Note: the PDK is modified. The flow below ran on IHP SG13G2 with a modified .lib file, in which the cells' delays, pin capacitances and power were randomly rescaled. The results are therefore not those of the original IHP SG13G2. The other PDK files (.lef, .gds, wire RC) are unchanged.

### config.mk
export PLATFORM = ihp-sg13g2
export DESIGN_NAME = fetch_unit_flat
export DESIGN_NICKNAME = d
export VERILOG_FILES = /design/src/rtl/fetch_unit_if.sv /design/src/rtl/fetch_unit.sv /design/src/flat_wrapper.sv
export SDC_FILE = /design/constraint.sdc
export NUM_CORES = 1
export LEC_CHECK = 0
export ABC_AREA = 1
export BUFFER_PORTS_ARGS = -buffer_cell sg13g2_buf_2
export CORE_AREA = 20 20 178 181
export CTS_BUF_LIST = sg13g2_buf_8 sg13g2_buf_16
export DETAILED_ROUTE_END_ITERATION = 10
export DIE_AREA = 0 0 198 201
export GPL_ROUTABILITY_DRIVEN = 0
export GPL_TIMING_DRIVEN = 0
export LIB_FILES = /design/modified/sg13g2_stdcell_typ_1p20V_25C.lib
export PLACE_DENSITY = 0.69
export SLEW_MARGIN = 20
export SYNTH_ARGS = -nofsm -noshare
export SYNTH_HDL_FRONTEND = slang
export SYNTH_SLANG_ARGS = --single-unit
### constraint.sdc
create_clock -name clk -period 2.3 [get_ports clk]
set_clock_uncertainty 0.05 [all_clocks]
set_input_delay 0.345 -clock clk [delete_from_list [all_inputs] [get_ports clk]]
set_output_delay 0.345 -clock clk [all_outputs]
set_load 0.01 [all_outputs]
### src/rtl/fetch_unit_if.sv
// Instruction-memory request/acknowledge bus between the fetch unit and imem.
interface fetch_unit_if;
    logic        req;
    logic [31:0] addr;
    logic        ack;
    logic [31:0] rdata;

    modport master (output req, output addr, input ack, input rdata);
    modport slave  (input req, input addr, output ack, output rdata);
endinterface

### src/rtl/fetch_unit.sv
// Program counter owner: fetches instructions over a req/ack bus, forms the
// next PC from pcsel, and halts on a misaligned target or a fetch timeout.
module fetch_unit #(
    parameter logic [31:0] RESET_PC = 32'h0000_0000,
    parameter int unsigned TIMEOUT  = 16
) (
    input  logic               clk,
    input  logic               rst,
    input  logic [1:0]         pcsel,
    input  logic [31:0]        imm,
    input  logic [31:0]        alu_result,
    input  logic               instr_done,
    fetch_unit_if.master       imem,
    output logic               instr_valid,
    output logic [31:0]        instr,
    output logic [6:0]         op,
    output logic [2:0]         func3,
    output logic [6:0]         func7,
    output logic [31:0]        pc,
    output logic [31:0]        pc_plus4,
    output logic               fault,
    output logic [1:0]         fault_cause
);

    localparam int unsigned CNT_W = (TIMEOUT > 1) ? $clog2(TIMEOUT) : 1;
    localparam logic [CNT_W-1:0] CNT_LAST = CNT_W'(TIMEOUT - 1);
    localparam logic [31:0] NOP = 32'h0000_0013;
    localparam logic [1:0] CAUSE_NONE     = 2'b00;
    localparam logic [1:0] CAUSE_MISALIGN = 2'b01;
    localparam logic [1:0] CAUSE_TIMEOUT  = 2'b10;

    typedef enum logic [1:0] {
        FETCH = 2'd0,
        VALID = 2'd1,
        HALT  = 2'd2
    } state_t;

    state_t           state, state_next;
    logic             req;
    logic [CNT_W-1:0] cnt, cnt_next;
    logic [31:0]      pc_next, instr_next, target;
    logic             fault_next;
    logic [1:0]       cause_next;
    logic             unused_bit;

    // jalr targets have bit 0 forced low, so alu_result[0] is never consumed
    assign unused_bit = alu_result[0];

    assign imem.req  = req;
    assign imem.addr = pc;

    assign op       = instr[6:0];
    assign func3    = instr[14:12];
    assign func7    = instr[31:25];
    assign pc_plus4 = pc + 32'd4;

    // Candidate next PC; wraps modulo 2^32
    always_comb begin
        target = pc_plus4;
        unique case (pcsel)
            2'b00: target = pc_plus4;
            2'b01: target = pc + imm;
            2'b10: target = {alu_result[31:1], 1'b0};
            2'b11: target = pc;
        endcase
    end

    // Next-state and datapath update
    always_comb begin
        state_next = state;
        cnt_next   = cnt;
        pc_next    = pc;
        instr_next = instr;
        fault_next = fault;
        cause_next = fault_cause;
        case (state)
            FETCH: begin
                // req is low only in the first cycle after reset; acks are not honoured then
                if (req) begin
                    if (imem.ack) begin
                        instr_next = imem.rdata;
                        cnt_next   = '0;
                        state_next = VALID;
                    end else if (cnt == CNT_LAST) begin
                        fault_next = 1'b1;
                        cause_next = CAUSE_TIMEOUT;
                        state_next = HALT;
                    end else begin
                        cnt_next = cnt + CNT_W'(1);
                    end
                end
            end
            VALID: begin
                if (instr_done) begin
                    if (target[1:0] != 2'b00) begin
                        fault_next = 1'b1;
                        cause_next = CAUSE_MISALIGN;
                        state_next = HALT;
                    end else begin
                        pc_next    = target;
                        state_next = FETCH;
                    end
                end
            end
            HALT: begin
                state_next = HALT;
            end
            default: begin
                state_next = FETCH;
            end
        endcase
    end

    always_ff @(posedge clk) begin
        if (rst) begin
            state       <= FETCH;
            cnt         <= '0;
            pc          <= RESET_PC;
            instr       <= NOP;
            fault       <= 1'b0;
            fault_cause <= CAUSE_NONE;
            req         <= 1'b0;
            instr_valid <= 1'b0;
        end else begin
            state       <= state_next;
            cnt         <= cnt_next;
            pc          <= pc_next;
            instr       <= instr_next;
            fault       <= fault_next;
            fault_cause <= cause_next;
            req         <= (state_next == FETCH);
            instr_valid <= (state_next == VALID);
        end
    end

endmodule

### src/flat_wrapper.sv
// flat-port wrapper written by rule: the top's interface ports become plain ports
module fetch_unit_flat 
#(
    parameter logic [31:0] RESET_PC = 32'h0000_0000,
    parameter int unsigned TIMEOUT  = 16
)
  (clk, rst, pcsel, imm, alu_result, instr_done, instr_valid, instr, op, func3, func7, pc, pc_plus4, fault, fault_cause, imem_req, imem_addr, imem_ack, imem_rdata);
  fetch_unit_if imem_i ();
  input  logic clk;
  input  logic rst;
  input  logic [1:0] pcsel;
  input  logic [31:0] imm;
  input  logic [31:0] alu_result;
  input  logic instr_done;
  output logic instr_valid;
  output logic [31:0] instr;
  output logic [6:0] op;
  output logic [2:0] func3;
  output logic [6:0] func7;
  output logic [31:0] pc;
  output logic [31:0] pc_plus4;
  output logic fault;
  output logic [1:0] fault_cause;
  output wire logic [$bits(imem_i.req)-1:0] imem_req;
  output wire logic [$bits(imem_i.addr)-1:0] imem_addr;
  input wire logic [$bits(imem_i.ack)-1:0] imem_ack;
  input wire logic [$bits(imem_i.rdata)-1:0] imem_rdata;
  assign imem_req = imem_i.req;
  assign imem_addr = imem_i.addr;
  assign imem_i.ack = imem_ack;
  assign imem_i.rdata = imem_rdata;
  fetch_unit #(.RESET_PC(RESET_PC), .TIMEOUT(TIMEOUT)) u_core (.clk(clk), .rst(rst), .pcsel(pcsel), .imm(imm), .alu_result(alu_result), .instr_done(instr_done), .imem(imem_i), .instr_valid(instr_valid), .instr(instr), .op(op), .func3(func3), .func7(func7), .pc(pc), .pc_plus4(pc_plus4), .fault(fault), .fault_cause(fault_cause));
endmodule
### ihp-sg13g2_excerpts/config.mk
# Some lines of ihp-sg13g2/config.mk
# A value set with ?= is a default, which the design's own settings replace.
export DONT_USE_CELLS += \
sg13g2_lgcp_1 \
sg13g2_sighold \
sg13g2_slgcp_1 \
sg13g2_dfrbp_2
export MIN_ROUTING_LAYER    ?= Metal2
export MAX_ROUTING_LAYER    ?= Metal5
### ihp-sg13g2_excerpts/tech.lef
# Some lines of ihp-sg13g2/lef/sg13g2_tech.lef
LAYER Metal1
  TYPE ROUTING ;
  DIRECTION HORIZONTAL ;
  PITCH 0.42 ;
  WIDTH 0.16 ;
END Metal1
LAYER Metal2
  TYPE ROUTING ;
  DIRECTION VERTICAL ;
  PITCH 0.48 ;
  WIDTH 0.20 ;
END Metal2
LAYER Metal3
  TYPE ROUTING ;
  DIRECTION HORIZONTAL ;
  PITCH 0.42 ;
  WIDTH 0.20 ;
END Metal3
LAYER Metal4
  TYPE ROUTING ;
  DIRECTION VERTICAL ;
  PITCH 0.48 ;
  WIDTH 0.20 ;
END Metal4
LAYER Metal5
  TYPE ROUTING ;
  DIRECTION HORIZONTAL ;
  PITCH 0.42 ;
  WIDTH 0.20 ;
END Metal5
# Some lines of ihp-sg13g2/lef/sg13g2_stdcell.lef
SITE CoreSite
  CLASS CORE ;
  SIZE 0.48 BY 3.78 ;
END CoreSite
### ihp-sg13g2_excerpts/setRC.tcl
# Some lines of ihp-sg13g2/setRC.tcl
# Resistance in kohm and capacitance in pF, per um of wire. Final timing uses extracted values instead.
set_layer_rc -layer Metal2 -resistance 2.53519E-03 -capacitance 1.69121E-04
set_layer_rc -layer Metal3 -resistance 1.54329E-03 -capacitance 1.82832E-04
set_layer_rc -layer Metal4 -resistance 6.31424E-04 -capacitance 1.66454E-04
set_layer_rc -layer Metal5 -resistance 6.84051E-04 -capacitance 8.57431E-05
set_wire_rc -signal -resistance 2.07259E-03 -capacitance 1.73072E-04
set_wire_rc -clock -resistance 2.48603E-03 -capacitance 1.44812E-04
### ihp-sg13g2_excerpts/modified/cells.lib
/* modified .lib: these are not the original PDK's values */
/* An excerpt, not the whole library; the values are the modified ones that the flow read. It holds,
   for a selection of cell families, the type with the most total area after synthesis of run 1.
   Some cells of the worst setup path after synthesis of run 1 are included. Delay tables are given
   for some arcs of that path, cut to the rows and columns near its slews and loads. Where several
   tables fit an arc's edges, the slowest sets its delay; tables that set no delay on this path are
   left out. The other tables are samples, cut to their first index points. Everything else is left
   out. */
/* /design/modified/sg13g2_stdcell_typ_1p20V_25C.lib (modified) */
library (sg13g2_stdcell_typ_1p20V_25C) {
  delay_model : table_lookup;
  capacitive_load_unit (1,pf);
  leakage_power_unit : "1pW";
  time_unit : "1ns";
  voltage_unit : "1V";
  nom_voltage : 1.2;
  power_lut_template (POWER_7x7ds1) {
    variable_1 : input_transition_time;
    variable_2 : total_output_net_capacitance;
  }
  lu_table_template (TIMING_DELAY_7x7ds1) {
    variable_1 : input_net_transition;
    variable_2 : total_output_net_capacitance;
  }
  power_lut_template (passive_POWER_7x1ds1) {
    variable_1 : input_transition_time;
  }
  cell (sg13g2_a21oi_1) {
    area : 9.072;
    cell_leakage_power : 54.949;
    pin (Y) {
      direction : "output";
      function : "!((A1*A2)+B1)";
      timing () {
        related_pin : "A1";
        timing_sense : negative_unate;
        timing_type : combinational;
        cell_rise (TIMING_DELAY_7x7ds1) {
          index_1 ("0.0186, 0.0966, 0.174");
          index_2 ("0.001, 0.0234, 0.039");
          values ( \
            "0.0281461, 0.107222, 0.161242", \
            "0.0435887, 0.126697, 0.180971", \
            "0.052042, 0.143071, 0.198036" \
          );
        }
      }
      internal_power () {
        related_pin : "B1";
        rise_power (POWER_7x7ds1) {
          index_1 ("0.0186, 0.0966, 0.174");
          index_2 ("0.001, 0.0234");
          values ( \
            "0.00213864, 0.00256534", \
            "0.00208195, 0.00232801", \
            "0.00222881, 0.00225501" \
          );
        }
      }
    }
    pin (A1) {
      direction : "input";
      capacitance : 0.00310434;
    }
    pin (A2) {
      direction : "input";
      capacitance : 0.00314097;
    }
    pin (B1) {
      direction : "input";
      capacitance : 0.00296464;
    }
  }
  cell (sg13g2_and2_1) {
    area : 9.072;
    cell_leakage_power : 100.455;
    pin (X) {
      direction : "output";
      function : "(A*B)";
      timing () {
        related_pin : "A";
        timing_sense : positive_unate;
        timing_type : combinational;
        cell_rise (TIMING_DELAY_7x7ds1) {
          index_1 ("0.0186, 0.0966");
          index_2 ("0.001, 0.0234, 0.039");
          values ( \
            "0.0377896, 0.0769967, 0.101907", \
            "0.0561377, 0.0958996, 0.120767" \
          );
        }
      }
    }
    pin (A) {
      direction : "input";
      capacitance : 0.00239001;
    }
    pin (B) {
      direction : "input";
      capacitance : 0.00238395;
    }
  }
  cell (sg13g2_buf_1) {
    area : 7.2576;
    cell_leakage_power : 77.2219;
    pin (X) {
      direction : "output";
      function : "A";
    }
    pin (A) {
      direction : "input";
      capacitance : 0.00212759;
    }
  }
  cell (sg13g2_buf_8) {
    area : 23.5872;
    pin (X) {
      direction : "output";
      function : "A";
      timing () {
        related_pin : "A";
        timing_sense : positive_unate;
        timing_type : combinational;
        cell_rise (TIMING_DELAY_7x7ds1) {
          index_1 ("0.0186, 0.0966");
          index_2 ("0.001, 0.1872");
          values ( \
            "0.0458137, 0.105543", \
            "0.0768164, 0.13751" \
          );
        }
      }
    }
    pin (A) {
      direction : "input";
      capacitance : 0.00805183;
    }
  }
  cell (sg13g2_dfrbpq_1) {
    area : 48.9888;
    cell_leakage_power : 234.837;
    pin (Q) {
      direction : "output";
      function : "IQ";
      timing () {
        related_pin : "CLK";
        timing_sense : non_unate;
        timing_type : rising_edge;
        cell_rise (TIMING_DELAY_7x7ds1) {
          index_1 ("0.0186, 0.0966");
          index_2 ("0.001, 0.0234");
          values ( \
            "0.12505, 0.177245", \
            "0.155106, 0.207762" \
          );
        }
      }
    }
    pin (CLK) {
      direction : "input";
      capacitance : 0.00271429;
      internal_power () {
        rise_power (passive_POWER_7x1ds1) {
          index_1 ("0.0186, 0.0966, 0.174");
          values ( \
            "0.00762229, 0.00735574, 0.00737396" \
          );
        }
      }
    }
    pin (D) {
      direction : "input";
      capacitance : 0.00139123;
    }
    pin (RESET_B) {
      direction : "input";
      capacitance : 0.00498493;
    }
    ff (IQ,IQN) {
      clear : "RESET_B'";
      clocked_on : "CLK";
      next_state : "D";
    }
  }
  cell (sg13g2_inv_1) {
    area : 5.4432;
    cell_leakage_power : 28.9815;
    pin (Y) {
      direction : "output";
      function : "!(A)";
    }
    pin (A) {
      direction : "input";
      capacitance : 0.00278143;
    }
  }
  cell (sg13g2_inv_2) {
    area : 7.2576;
    pin (Y) {
      direction : "output";
      function : "!(A)";
      timing () {
        related_pin : "A";
        timing_sense : negative_unate;
        timing_type : combinational;
        cell_rise (TIMING_DELAY_7x7ds1) {
          index_1 ("0.0186, 0.0966, 0.174");
          index_2 ("0.001, 0.0468, 0.078");
          values ( \
            "0.0143054, 0.0674417, 0.102039", \
            "0.0269308, 0.101373, 0.137358", \
            "0.0330612, 0.128084, 0.168387" \
          );
        }
      }
    }
    pin (A) {
      direction : "input";
      capacitance : 0.00550463;
    }
  }
  cell (sg13g2_nand2_1) {
    area : 7.2576;
    cell_leakage_power : 51.1847;
    pin (Y) {
      direction : "output";
      function : "!(A*B)";
    }
    pin (A) {
      direction : "input";
      capacitance : 0.00320338;
    }
    pin (B) {
      direction : "input";
      capacitance : 0.00330571;
    }
  }
  cell (sg13g2_nand2_2) {
    area : 10.8864;
    pin (Y) {
      direction : "output";
      function : "!(A*B)";
      timing () {
        related_pin : "A";
        timing_sense : negative_unate;
        timing_type : combinational;
        cell_fall (TIMING_DELAY_7x7ds1) {
          index_1 ("0.0186, 0.0966");
          index_2 ("0.001, 0.0468");
          values ( \
            "0.0238727, 0.110499", \
            "0.0418512, 0.146101" \
          );
        }
      }
    }
    pin (A) {
      direction : "input";
      capacitance : 0.0062067;
    }
    pin (B) {
      direction : "input";
      capacitance : 0.00634157;
    }
  }
  cell (sg13g2_nor2_1) {
    area : 7.2576;
    cell_leakage_power : 58.0465;
    pin (Y) {
      direction : "output";
      function : "!(A+B)";
      internal_power () {
        related_pin : "B";
        rise_power (POWER_7x7ds1) {
          index_1 ("0.0186, 0.0966");
          index_2 ("0.001, 0.0234");
          values ( \
            "0.00171762, 0.00203889", \
            "0.00165348, 0.00184412" \
          );
        }
      }
    }
    pin (A) {
      direction : "input";
      capacitance : 0.00316231;
    }
    pin (B) {
      direction : "input";
      capacitance : 0.00303582;
    }
  }
  cell (sg13g2_nor3_2) {
    area : 16.3296;
    pin (Y) {
      direction : "output";
      function : "!(A+B+C)";
      timing () {
        related_pin : "C";
        timing_sense : negative_unate;
        timing_type : combinational;
        cell_rise (TIMING_DELAY_7x7ds1) {
          index_1 ("0.0186, 0.0966");
          index_2 ("0.001, 0.0468");
          values ( \
            "0.0305566, 0.167327", \
            "0.0458881, 0.186674" \
          );
        }
      }
    }
    pin (A) {
      direction : "input";
      capacitance : 0.00599008;
    }
    pin (B) {
      direction : "input";
      capacitance : 0.00598187;
    }
    pin (C) {
      direction : "input";
      capacitance : 0.00579472;
    }
  }
  cell (sg13g2_o21ai_1) {
    area : 9.072;
    cell_leakage_power : 93.7136;
    pin (Y) {
      direction : "output";
      function : "!((A1+A2)*B1)";
      timing () {
        related_pin : "A1";
        timing_sense : negative_unate;
        timing_type : combinational;
        cell_rise (TIMING_DELAY_7x7ds1) {
          index_1 ("0.0186, 0.0966, 0.174");
          index_2 ("0.001, 0.0234");
          values ( \
            "0.0414417, 0.138649", \
            "0.0591159, 0.15874", \
            "0.0706081, 0.175934" \
          );
        }
      }
    }
    pin (A1) {
      direction : "input";
      capacitance : 0.00380985;
    }
    pin (A2) {
      direction : "input";
      capacitance : 0.00377488;
    }
    pin (B1) {
      direction : "input";
      capacitance : 0.00362688;
    }
  }
  cell (sg13g2_or2_1) {
    area : 9.072;
    cell_leakage_power : 74.6817;
    pin (X) {
      direction : "output";
      function : "(A+B)";
      timing () {
        related_pin : "A";
        timing_sense : positive_unate;
        timing_type : combinational;
        cell_rise (TIMING_DELAY_7x7ds1) {
          index_1 ("0.0186, 0.0966, 0.174");
          index_2 ("0.001, 0.0234");
          values ( \
            "0.0501664, 0.108883", \
            "0.0832421, 0.142425", \
            "0.104572, 0.164529" \
          );
        }
      }
    }
    pin (A) {
      direction : "input";
      capacitance : 0.00219719;
    }
    pin (B) {
      direction : "input";
      capacitance : 0.00204444;
    }
  }
  cell (sg13g2_tiehi) {
    area : 7.2576;
    cell_leakage_power : 27.2911;
    pin (L_HI) {
      direction : "output";
      function : "1";
    }
  }
  cell (sg13g2_xnor2_1) {
    area : 14.5152;
    cell_leakage_power : 95.4358;
    pin (Y) {
      direction : "output";
      function : "!(A^B)";
      timing () {
        related_pin : "B";
        timing_sense : positive_unate;
        timing_type : combinational;
        when : "A";
        cell_fall (TIMING_DELAY_7x7ds1) {
          index_1 ("0.0186, 0.0966");
          index_2 ("0.001, 0.0234");
          values ( \
            "0.0366893, 0.0832269", \
            "0.0530186, 0.100787" \
          );
        }
      }
    }
    pin (A) {
      direction : "input";
      capacitance : 0.00567801;
    }
    pin (B) {
      direction : "input";
      capacitance : 0.00513919;
    }
  }
}
(results with the modified .lib)
# After elaboration in Yosys (flattened, before gate mapping)
# Index checks and enable logic that the tools add are counted.
# W data, S select, Z words.
[word_totals]
reg_bits = 75
inputBits = 102
output_inout_bits = 150
word_cells = 58
[op_classes]
add_sub_neg = 3
eq_ne = 13
muxes = 21
bitwise_logic = 2
reduce_logical = 10
[ops]
columns = ["operator", "count"]
rows = [
  ["$pmux W32 S4", 1],
  ["$add A32 B3 Y32 const B", 1],
  ["$add A32 B32 Y32", 1],
  ["$mux W2", 10],
  ["$reduce_and A3 Y1", 3],
  ["$mux W4", 2],
  ["$eq A2 B1 Y1 const B", 3],
  ["$eq A2 B2 Y1 const B", 3],
  ["$logic_not A2 Y1", 3],
  ["$ne A2 B1 Y1 const B", 3],
  ["$ne A2 B2 Y1 const B", 3],
  ["$pmux W2 S3", 1],
  ["$reduce_and A6 Y1", 1],
  ["$mux W1", 5],
  ["$add A4 B1 Y4 const B", 1],
  ["$eq A4 B4 Y1 const B", 1],
  ["$pmux W2 S2", 1],
  ["$reduce_and A4 Y1", 1],
  ["$reduce_bool A2 Y1", 2],
  ["$not A1 Y1", 2],
  ["$pmux W1 S2", 1],
]

# Logic depth before layout (Yosys ltp)
# Gate-level depths: netlist of run 1.
[logic_depth]
depth_word = 7
ltp_mapped = 32
mapped_depth_nobuf = 32

# Least setup slack after synthesis of run 1
# OpenSTA, ideal clock, no wires.
[synth_path]
path_kind = "reg-to-output"
startpoint = "register u_core.pc[2], in the netlist u_core.imem.addr[2]"
endpoint = "output pc_plus4[31]"
t_arrival_ns = 1.624
setup_slack_ns = 0.281
stages_incl_launch_ff = 29
n_path_buf = 1
cell_sequence = "dfrbpq_1 > buf_8 > nand2_2 > nor2_2 > nand2_2 > nor2_2 > nand2_2 > nor2_2 > nand2_2 > nor2_2 > nand2_2 > nor3_2 > nand2_2 > nor3_2 > nand2_2 > nor2b_2 > nand2_2 > nor2_2 > nand2_2 > nor3_2 > nand2_2 > nor2_2 > nand2_2 > nor2_2 > nand2_2 > nor2_2 > nand2_2 > xnor2_1 > inv_2"
[synth_between]
elab_chain_cells = 1
[synth_lines]
columns = ["item", "line_no", "rtl"]
rows = [
  ["start, declared", "fetch_unit.sv:19", "output logic [31:0] pc,"],
  ["start signal, assigned", "fetch_unit.sv:127", "pc <= pc_next;"],
  ["$add A32 B3 Y32", "fetch_unit.sv:55", "assign pc_plus4 = pc + 32'd4;"],
  ["end, declared", "flat_wrapper.sv:21", "output logic [31:0] pc_plus4;"],
]
# Every way passes these cells.

# Worst setup path in the final report of run 1
[layout_path]
startpoint = "register u_core.pc[3], in the netlist u_core.imem.addr[3]"
endpoint = "output pc_plus4[5]"
# Same word-level chain as after synthesis.

# Use of the excerpt's cells after synthesis of run 1
[synth_cell_usage]
columns = ["cell_type", "count", "area_um2"]
rows = [
  ["dfrbpq_1", 74, 3625.2],
  ["a21oi_1", 94, 852.8],
  ["nor2_1", 115, 834.6],
  ["inv_1", 120, 653.2],
  ["o21ai_1", 63, 571.5],
  ["buf_1", 77, 558.8],
  ["xnor2_1", 31, 450.0],
  ["nand2_1", 44, 319.3],
  ["and2_1", 22, 199.6],
  ["nand2_2", 14, 152.4],
  ["nor3_2", 5, 81.6],
  ["buf_8", 3, 70.8],
  ["or2_1", 1, 9.1],
  ["inv_2", 1, 7.3],
  ["tiehi", 1, 7.3],
  ["other types (11)", 120, 1430.8],
  ["total", 785, 9824.2],
]

# Worst setup path after synthesis of run 1, arc by arc
# OpenSTA, ideal clock, no wires.
[synth_path_start]
path_kind = "reg-to-output"
launch_clock_arrival_ns = 0.0000
[synth_arcs]
columns = ["cell_type", "pins", "edges", "input_transition_ns", "fanout", "output_load_pF", "cell_delay_ns", "out_arrival_ns"]
rows = [
  ["dfrbpq_1", "CLK to Q", "rise to rise", 0.0000, 3, 0.0203, 0.1629, 0.1629],
  ["buf_8", "A to X", "rise to rise", 0.0731, 6, 0.0236, 0.0748, 0.2377],
  ["nand2_2", "A to Y", "rise to fall", 0.0228, 2, 0.0108, 0.0436, 0.2812],
  ["nor2_2", "B to Y", "fall to rise", 0.0458, 2, 0.0115, 0.0477, 0.3290],
  ["nand2_2", "A to Y", "rise to fall", 0.0454, 2, 0.0108, 0.0499, 0.3788],
  ["nor2_2", "B to Y", "fall to rise", 0.0454, 2, 0.0115, 0.0476, 0.4265],
  ["nand2_2", "A to Y", "rise to fall", 0.0454, 2, 0.0108, 0.0499, 0.4763],
  ["nor2_2", "B to Y", "fall to rise", 0.0434, 2, 0.0116, 0.0474, 0.5237],
  ["nand2_2", "A to Y", "rise to fall", 0.0455, 2, 0.0108, 0.0499, 0.5736],
  ["nor2_2", "B to Y", "fall to rise", 0.0464, 2, 0.0094, 0.0434, 0.6171],
  ["nand2_2", "A to Y", "rise to fall", 0.0402, 4, 0.0160, 0.0589, 0.6760],
  ["nor3_2", "C to Y", "fall to rise", 0.0577, 2, 0.0115, 0.0700, 0.7459],
  ["[5 not listed]", "n/a", "n/a", "n/a", "n/a", "n/a", "n/a", "n/a"],
  ["nor2_2", "B to Y", "fall to rise", 0.0434, 2, 0.0115, 0.0472, 1.0808],
  ["nand2_2", "A to Y", "rise to fall", 0.0452, 3, 0.0137, 0.0557, 1.1365],
  ["nor3_2", "C to Y", "fall to rise", 0.0502, 2, 0.0115, 0.0684, 1.2049],
  ["nand2_2", "A to Y", "rise to fall", 0.0733, 2, 0.0108, 0.0576, 1.2625],
  ["nor2_2", "B to Y", "fall to rise", 0.0458, 2, 0.0116, 0.0479, 1.3105],
  ["nand2_2", "A to Y", "rise to fall", 0.0457, 2, 0.0108, 0.0500, 1.3604],
  ["nor2_2", "B to Y", "fall to rise", 0.0464, 2, 0.0116, 0.0481, 1.4085],
  ["nand2_2", "A to Y", "rise to fall", 0.0458, 2, 0.0108, 0.0500, 1.4585],
  ["nor2_2", "B to Y", "fall to rise", 0.0464, 2, 0.0115, 0.0479, 1.5064],
  ["nand2_2", "A to Y", "rise to fall", 0.0455, 1, 0.0051, 0.0384, 1.5448],
  ["xnor2_1", "B to Y", "fall to fall", 0.0320, 1, 0.0054, 0.0487, 1.5935],
  ["inv_2", "A to Y", "fall to rise", 0.0274, 2, 0.0132, 0.0305, 1.6240],
]
[synth_capture]
t_arrival_ns = 1.6240
required_time_ns = 1.9050
setup_slack_ns = 0.2810

(results with the modified .lib)
==> results of run 1 <==
cells in the final DEF, fill, tap and decap left out:
cell	synthesis	routed
a21oi_1	94	94
a21oi_2	1	1
a221oi_1	31	31
a22oi_1	20	20
and2_1	22	22
and3_1	2	2
buf_1	77	200
buf_16	0	16
buf_2	0	258
buf_4	2	2
buf_8	3	5
dfrbpq_1	74	71
dfrbpq_2	0	3
inv_1	120	125
inv_2	1	2
nand2_1	44	44
nand2_2	14	14
nand3b_1	3	3
nor2_1	115	114
nor2_2	10	11
nor2b_1	16	16
nor2b_2	4	4
nor3_1	18	18
nor3_2	5	5
o21ai_1	63	63
or2_1	1	1
tiehi	1	74
xnor2_1	31	31
xor2_1	13	13
sequential cells by signal (all words and copies together) (netlist names):
name                flops
u_core.cnt              4
u_core.fault            1
u_core.fault_cause      2
u_core.imem.addr       32
u_core.imem.req         1
u_core.instr           32
u_core.state            2
layout make-up:
cell class | count | area [um2] | area share (%)
repair buffers | 383 | 3280 | 22.8
flip-flops and latches | 74 | 3630 | 25.2
plain buffers | 81 | 635 | 4.41
clock inverters | 6 | 32.7 | 0.227
tie cells | 74 | 537 | 3.73
inverters | 121 | 662 | 4.60
multi-input cells | 507 | 4880 | 33.9
clock buffers | 17 | 749 | 5.20
layer usage:
metal   global-route usage, %  vias up  wire length, um
Metal5                      0        -                0
Metal4                  0.341        0             1240
Metal3                   16.0      161            13700
Metal2                   24.6     2833            15700
Metal1                      -     3453                -
kinds of logic (layout without fill, tap and decap cells):
family	count (synthesis)	count (layout)
compound gates	209	209
other cells	1	74
flops	74	74
buf+inv	203	608
xor+xnor	44	44
simple gates	254	254
path summary, 6_finish.rpt:
kind,from,to,slack (ps),cells past startpoint
setup / recovery,u_core.imem.addr[3],pc_plus4[5],-140,30
hold / removal,u_core.cnt[3],u_core.cnt[3],160,2
setup reg to reg,u_core.imem.addr[2],u_core.imem.addr[30],180,33
hold reg to reg,u_core.cnt[3],u_core.cnt[3],160,2
through the flow:
step                instance area [um2]  util (%)  setup slack (ps)  hold WS (ps)  std cells
global route                      14400      59.0              -344           167       1263
CTS                               14200      58.0              -129           156       1233
detailed placement                12800      52.5             -30.0           152       1135
global placement                  12600      51.7             -8.35           151       1107
floorplan                         10400         -               281           143        858
finish                            14400      59.0              -143           155       1263
report_power, final:
group,internal [W],switching (W)
Combinational,0.000126,0.000263
Sequential,0.00126,0.0000304
Clock,0.000584,0.000441
synthesized netlist by cell type (2+ instances only):
| library cell | count | area share, % |
|---|---|---|
| a21oi_1 | 94 | 8.7 |
| a221oi_1 | 31 | 4.6 |
| a22oi_1 | 20 | 2.2 |
| and2_1 | 22 | 2.0 |
| and3_1 | 2 | 0.26 |
| buf_1 | 77 | 5.7 |
| buf_4 | 2 | 0.30 |
| buf_8 | 3 | 0.72 |
| dfrbpq_1 | 74 | 37 |
| inv_1 | 120 | 6.6 |
| nand2_1 | 44 | 3.3 |
| nand2_2 | 14 | 1.6 |
| nand3b_1 | 3 | 0.39 |
| nor2_1 | 115 | 8.5 |
| nor2_2 | 10 | 1.1 |
| nor2b_1 | 16 | 1.5 |
| nor2b_2 | 4 | 0.52 |
| nor3_1 | 18 | 1.7 |
| nor3_2 | 5 | 0.83 |
| o21ai_1 | 63 | 5.8 |
| xnor2_1 | 31 | 4.6 |
| xor2_1 | 13 | 1.9 |
what timing repair did:
action / CTS / global route
setup buffers: 75 / 55
endpoints found under the setup margin: 6 / 13
gates resized for setup: 4 / 15
pin swaps: 11 / 12
critical path, delay by kind of cell, from the launching register on:
kind,cells,cell delay (ps)
simple gates,2,100
flops,1,160
xor+xnor,1,50
buf+inv,27,1490
==> run summary, run 1 <==
H-tree depth: 4
clk sinks: 74
FF+latch count, synth: 74
outcome: finished, violations left
Tot Pwr: 0.00270 W
Clock Path Buffers: 2
fin worst setup slack: -143 ps
detailed placement HPWL: 24200 um
Worst Path Required: 1900 ps
Starting Density: 40.3%
multiplexer area fraction after synthesis: 0%
Starting DRT DRC Count: 336
Post-synth top flop: dfrbpq_1
clk slew on worst S/H paths: 20 ps
final setup vio count: 2
Crit Path Class: register to primary output
TritonCTS buffer count: 17
area growth from synthesis to layout: 46.6%
CTS Root Buffer Type: buf_8
WL/cell: 24.3 um
minimum clock period: 2440 ps
total global routing overflow: 0
chip height: 201 um
maximum vdd drop: 4.69 mV
cell mode on critical path: buf_1
ANT cells: 0
Pleak: 361 nW
Final ANT Viol Nets: 0
period utilization: 106%
# hold bufs at CTS: 0
RSZ-0062 raised after global routing: true
vias in the first global route: 6282
Total Wirelength: 30700 um
Worst-Skew Late Latency: 230 ps
fin nets: 1361
total negative slack: -169 ps
synth warn: 1
worst slew pin tran: 212 ps
XOR/XNOR share of the synthesized area: 6.50%
Worst EP arrival: 2050 ps
class of the worst hold path: register to register
Seq/Total Area, Yosys: 36.9%
worst-path maximum fanout: 4
Slowest-stage cell, CP: dfrbpq_2
Pwr Density: 187 mW/mm2
Slew Limit Fails: 0
core box area: 0.0244 mm2
proportion of layout cells with a drive suffix above 1: 25.4%
fill count: 1409
CTS tree: done
cell area after synthesis: 0.00982 mm2
chip width: 198 um
count of different cell masters after synthesis: 26
vias post-DR: 6447
failing checks: fanout limit, setup timing
Startpoint Class: register
antenna violations before repair: 0
IO Pins: 252
simple-gate share of the synthesized area: 21.7%
# port buffers: 249
largest family of logic cells by synthesized area: simple AND/OR/NAND/NOR gates
Die ar.: 0.0398 mm2
max-fanout violation count: 1
n_taps: 0
Fin. Hold Viols: 0
Rel. slew slack: 91.5%
first-pass GRT wire length: 44000 um
largest net degree at the start of global routing: 17
Mean Syn Cell Area: 12.5 um2
CP peak stage delay: 160 ps
Mapped Cells: 785
gr usage total: 9.98%
Pre-antenna DRT Iters: 4
Compound-Gate Fraction of Synth Area: 21.4%
DR vias/cell: 5.10
FP Rows: 41
fmax: 0.409 GHz
Worst Setup End Kind: primary output
# DRC: 0
Max Cap Viol: 0
No activity file was read; power rests on OpenSTA's default activity.
==> run 2, diff against run 1 <==
--- a/config.mk
+++ b/config.mk
@@ -15,6 +15,7 @@
 export GPL_TIMING_DRIVEN = 0
 export LIB_FILES = /design/modified/sg13g2_stdcell_typ_1p20V_25C.lib
 export PLACE_DENSITY = 0.69
+export SETUP_SLACK_MARGIN = 0.3
 export SLEW_MARGIN = 20
 export SYNTH_ARGS = -nofsm -noshare
 export SYNTH_HDL_FRONTEND = slang
(results with the modified .lib)
==> run summary, run 2 (same netlist as run 1, synthesis figures left out) <==
R2R Path End: u_core.imem.addr[17]
chip width: 198 um (unchanged)
period utilization: 108% (+1.9 points)
Starting DRT DRC Count: 253 (-25%)
Starting Density: 40.3% (unchanged)
FP Rows: 41 (unchanged)
Clock Path Buffers: 2 (unchanged)
Pleak: 361 nW (about the same)
Pwr Density: 191 mW/mm2 (+1.7%)
Worst Path Required: 1900 ps (about the same)
# DRC: 0 (unchanged)
Max Cap Viol: 0 (unchanged)
worst setup path end: pc_plus4[17]
chip height: 201 um (unchanged)
IO Pins: 252 (unchanged)
H-tree depth: 4 (unchanged)
Worst-Skew Late Latency: 230 ps (about the same)
vias post-DR: 6292 (-2.4%)
detailed placement HPWL: 24300 um (+0.33%)
most frequent cells in the layout: 254 x buf_2, 174 x buf_1, 133 x inv_1, 109 x nor2_1, 91 x a21oi_1
WL Metal3: 13300 um (-3.0%)
max-fanout violation count: 1 (unchanged)
maximum vdd drop: 8.61 mV (+84%)
RSZ-0062 raised after global routing: true
DR WL Metal4: 833 um (-33%)
Rel. slew slack: 90.8% (-0.73 points)
# port buffers: 249 (unchanged)
hold depth: 2 (unchanged)
fin nets: 1331 (-2.2%)
first-pass GRT wire length: 42700 um (-3.0%)
worst slew pin tran: 230 ps (+18.4 ps)
Startpoint Class: register
# hold bufs at CTS: 0 (unchanged)
Slew Limit Fails: 0 (unchanged)
WL/cell: 23.9 um (-1.7%)
ANT cells: 0 (unchanged)
Pre-antenna DRT Iters: 4 (unchanged)
fill count: 1443 (+2.4%)
fin worst setup slack: -187 ps (-44.3 ps)
DR vias/cell: 5.07 (-0.67%)
CP peak stage delay: 150 ps (about the same)
commonest non-fill, non-tap cell in the layout: buf_2
n_taps: 0 (unchanged)
worst reg2reg startpoint: u_core.imem.addr[2]
Worst Setup Slack post-DPL: -1.68 ps (+28.3 ps)
proportion of layout cells with a drive suffix above 1: 26.5% (+1.1 points)
clk slew on worst S/H paths: 20 ps (about the same)
largest net degree at the start of global routing: 17 (unchanged)
Slowest-stage cell, CP: dfrbpq_2
Tot Pwr: 0.00272 W (+0.81%)
final setup vio count: 6 (+4)
failing checks: fanout limit, setup timing
minimum clock period: 2490 ps (+44.3 ps)
cell mode on critical path: buf_1
register-to-register setup slack: -160 ps (-340 ps)
clk sinks: 74 (unchanged)
CTS Root Buffer Type: buf_8
CTS tree: done
Metal2 wire length: 15500 um (-1.6%)
Worst Setup End Kind: primary output
TritonCTS buffer count: 17 (unchanged)
Final ANT Viol Nets: 0 (unchanged)
Storage cell area: 0.00363 mm2 (about the same)
outcome: finished, violations left
Worst EP arrival: 2090 ps (+40 ps)
fmax: 0.402 GHz (-1.8%)
gr usage total: 9.63% (-0.35 points)
class of the worst hold path: register to register
Total Wirelength: 29600 um (-3.4%)
Die ar.: 0.0398 mm2 (unchanged)
total global routing overflow: 0 (unchanged)
area growth from synthesis to layout: 45.4%
vias in the first global route: 6149 (-2.1%)
core box area: 0.0244 mm2 (unchanged)
crit path from: u_core.imem.addr[2]
Crit Path Class: register to primary output
antenna violations before repair: 0 (unchanged)
Fin. Hold Viols: 0 (unchanged)
reg2reg path depth: 41 (+24%)
worst-path maximum fanout: 3 (-1)
area of the multi-input gates: 0.00494 mm2 (+1.2%)
## run 2: cell type report
class	count	share of cell area, %
Multi-Input combinational cell	507	34.6
Buffer	82	4.61
Sequential cell	74	25.4
Tie cell	74	3.76
Clock inverter	14	0.534
Timing Repair Buffer	352	21.2
Inverter	121	4.64
Clock buffer	17	5.25
## run 2: per-layer routing
| metal | up-vias | GRT usage [%] | part of all wire, % |
|---|---|---|---|
| Metal5 | - | 0 | 0.057 |
| Metal1 | 3402 | - | - |
| Metal2 | 2748 | 23.8 | 52 |
| Metal3 | 138 | 15.7 | 45 |
| Metal4 | 4 | 0 | 2.8 |
## run 2: worst min path at each step
stage / from / end / slack (ps)
after floorplan: u_core.cnt[3] / u_core.cnt[3] / 140
after global placement: u_core.cnt[3] / u_core.cnt[3] / 150
after detailed placement: u_core.cnt[3] / u_core.cnt[3] / 150
after CTS: u_core.cnt[3] / u_core.cnt[3] / 160
after global routing: u_core.cnt[0] / u_core.cnt[0] / 170
final: u_core.cnt[0] / u_core.cnt[0] / 160
## run 2: worst max-delay path: cells and delay by family (launching register included)
family,cells,cell delay [ps]
flops,1,150
simple gates,12,660
xor+xnor,1,60
buf+inv,18,1020
## run 2: what timing repair did
item,4_1_cts,5_1_grt
endpoints found under the setup margin,14,21
pin swaps,10,15
setup buffers,51,24
resized for setup,2,20
hold endpoints to repair,0,0
## run 2: power by group
group	switching [W]	internal, W	total (W)
clock network	0.000453	0.000591	0.00104
logic	0.000263	0.000128	0.000391
registers	0.0000311	0.00126	0.00129
total	0.000747	0.00197	0.00272
## run 2: per-stage QoR
stage / TNS (ps) / hold slack [ps] / utilization, % / cells / area, um2
detailed placement: -1.68 / 151 / 52.5 / 1135 / 12800
floorplan: 0 / 143 / - / 858 / 10400
global placement: 0 / 152 / 51.7 / 1107 / 12600
global route: -1620 / 166 / 58.5 / 1241 / 14300
finish: -454 / 157 / 58.5 / 1241 / 14300
CTS: -467 / 156 / 57.5 / 1217 / 14000
==> run 3, diff against run 2 <==
--- a/config.mk
+++ b/config.mk
@@ -15,6 +15,7 @@
 export GPL_TIMING_DRIVEN = 0
 export LIB_FILES = /design/modified/sg13g2_stdcell_typ_1p20V_25C.lib
 export PLACE_DENSITY = 0.69
+export RECOVER_POWER = 50
 export SETUP_SLACK_MARGIN = 0.3
 export SLEW_MARGIN = 20
 export SYNTH_ARGS = -nofsm -noshare
(results with the modified .lib)
==> run summary, run 3 (same netlist as run 1, synthesis figures left out) <==
CP peak stage delay: 150 ps (about the same)
Rel. slew slack: 91.6% (+0.76 points)
register-to-register setup slack: -180 ps (-20 ps)
Slew Limit Fails: 0 (unchanged)
RSZ-0062 raised after global routing: true
chip width: 198 um (unchanged)
fmax: 0.400 GHz (-0.57%)
class of the worst hold path: register to register
first-pass GRT wire length: 42700 um (unchanged)
Worst Setup End Kind: primary output
worst reg2reg startpoint: u_core.imem.addr[2]
clk sinks: 74 (unchanged)
Total Wirelength: 29700 um (+0.26%)
period utilization: 109% (+0.62 points)
Starting DRT DRC Count: 257 (+1.6%)
Crit Path Class: register to primary output
Slowest-stage cell, CP: dfrbpq_2
H-tree depth: 4 (unchanged)
Starting Density: 40.3% (unchanged)
commonest non-fill, non-tap cell in the layout: buf_2
clk slew on worst S/H paths: 20 ps (about the same)
DR WL Metal4: 894 um (+7.3%)
IO Pins: 252 (unchanged)
maximum vdd drop: 8.67 mV (+0.64%)
WL/cell: 23.9 um (+0.26%)
Placement Cell Area: 0.0128 mm2 (unchanged)
largest net degree at the start of global routing: 17 (unchanged)
outcome: finished, violations left
area growth from synthesis to layout: 44.6%
FP Rows: 41 (unchanged)
most frequent cells in the layout: 215 x buf_2, 213 x buf_1, 133 x inv_1, 109 x nor2_1, 91 x a21oi_1
Max Cap Viol: 0 (unchanged)
Pwr Density: 191 mW/mm2 (+0.35%)
core box area: 0.0244 mm2 (unchanged)
DR vias/cell: 5.09 (+0.30%)
Pleak: 359 nW (-0.31%)
worst-path maximum fanout: 3 (unchanged)
antenna violations before repair: 0 (unchanged)
Pre-antenna DRT Iters: 4 (unchanged)
Worst Path Required: 1900 ps (about the same)
Worst-Skew Late Latency: 230 ps (about the same)
max-fanout violation count: 1 (unchanged)
Clock Path Buffers: 2 (unchanged)
ANT cells: 0 (unchanged)
CTS Root Buffer Type: buf_8
n_taps: 0 (unchanged)
Worst EP arrival: 2110 ps (+20 ps)
gr usage total: 9.63% (unchanged)
Final Util: 58.2% (-0.29 points)
worst slew pin tran: 211 ps (-19.0 ps)
Final Instance Area: 0.0142 mm2 (-0.50%)
# port buffers: 249 (unchanged)
minimum clock period: 2500 ps (+14.3 ps)
Worst Hold Slack: 157 ps (+0.0960 ps)
reg2reg path depth: 41 (unchanged)
Startpoint Class: register
failing checks: fanout limit, setup timing
chip height: 201 um (unchanged)
vias in the first global route: 6149 (unchanged)
Die ar.: 0.0398 mm2 (unchanged)
hold depth: 2 (unchanged)
CTS tree: done
final setup vio count: 6 (unchanged)
hold_sp: u_core.cnt[0]
WHS Endpoint: u_core.cnt[0]
fin worst setup slack: -202 ps (-14.3 ps)
total negative slack: -480 ps (-26.3 ps)
# DRC: 0 (unchanged)
fin nets: 1331 (unchanged)
Tot Pwr: 0.00272 W (-0.15%)
R2R Path End: u_core.imem.addr[17]
cell mode on critical path: buf_1
WL Metal3: 13400 um (+0.85%)
vias post-DR: 6311 (+0.30%)
detailed placement HPWL: 24300 um (unchanged)
TritonCTS buffer count: 17 (unchanged)
Final ANT Viol Nets: 0 (unchanged)
Metal2 wire length: 15400 um (-0.51%)
proportion of layout cells with a drive suffix above 1: 23.4% (-3.1 points)
total global routing overflow: 0 (unchanged)
Fin. Hold Viols: 0 (unchanged)
[run 3: repair_timing]
| item | in CTS | in global routing |
|---|---|---|
| setup endpoints to repair | 14 | 21 |
| pin swaps | 10 | 15 |
| resized for setup | 2 | 20 |
| setup buffers | 51 | 24 |
| hold buffers | 0 | 0 |
| hold endpoints to repair | 0 | 0 |
[run 3: final cells by class]
type                       count  area [um2]
buffer                        82         659
clock buffer                  17         749
clock inverter                14        76.2
fill                        1462       10200
inverter                     121         662
multi-input combinational    507        4940
sequential                    74        3630
tie                           74         537
timing repair buffer         352        2960
[run 3: per-stage QoR]
stage / setup slack (ps) / cells
after global routing: -346 / 1241
final: -202 / 1241
after floorplan: 306 / 858
after global placement: 26.3 / 1107
after detailed placement: -1.68 / 1135
after CTS: -101 / 1217
[run 3: how the worst max path moves through the flow]
stage,start,endpoint,slack (ps)
CTS,u_core.imem.addr[2],pc_plus4[31],-100
detailed placement,u_core.imem.addr[2],pc_plus4[31],-2
finish,u_core.imem.addr[2],pc_plus4[17],-200
global route,u_core.imem.addr[2],pc_plus4[17],-350
global placement,u_core.imem.addr[2],pc_plus4[31],30
floorplan,u_core.imem.addr[2],pc_plus4[31],310
[run 3: metal layers]
layer	GRT usage, %	share of wire [%]	vias to the layer above
Metal4	0	3.0	0
Metal2	23.8	52	2771
Metal5	0	0	-
Metal3	15.7	45	144
Metal1	-	-	3396
[run 3: critical path: cells and delay by family, from the launching register on]
family	cells	cell delay, ps
DFF	1	150
and+or+nand+nor	12	660
buffers and inverters	18	1030
xor gates and xnor gates	1	60
[run 3: where the power goes]
part / switching [W] / total [W] / internal, W
Sequential: 0.0000312 / 0.00129 / 0.00126
Combinational: 0.000263 / 0.000386 / 0.000123
Clock: 0.000453 / 0.00105 / 0.000591
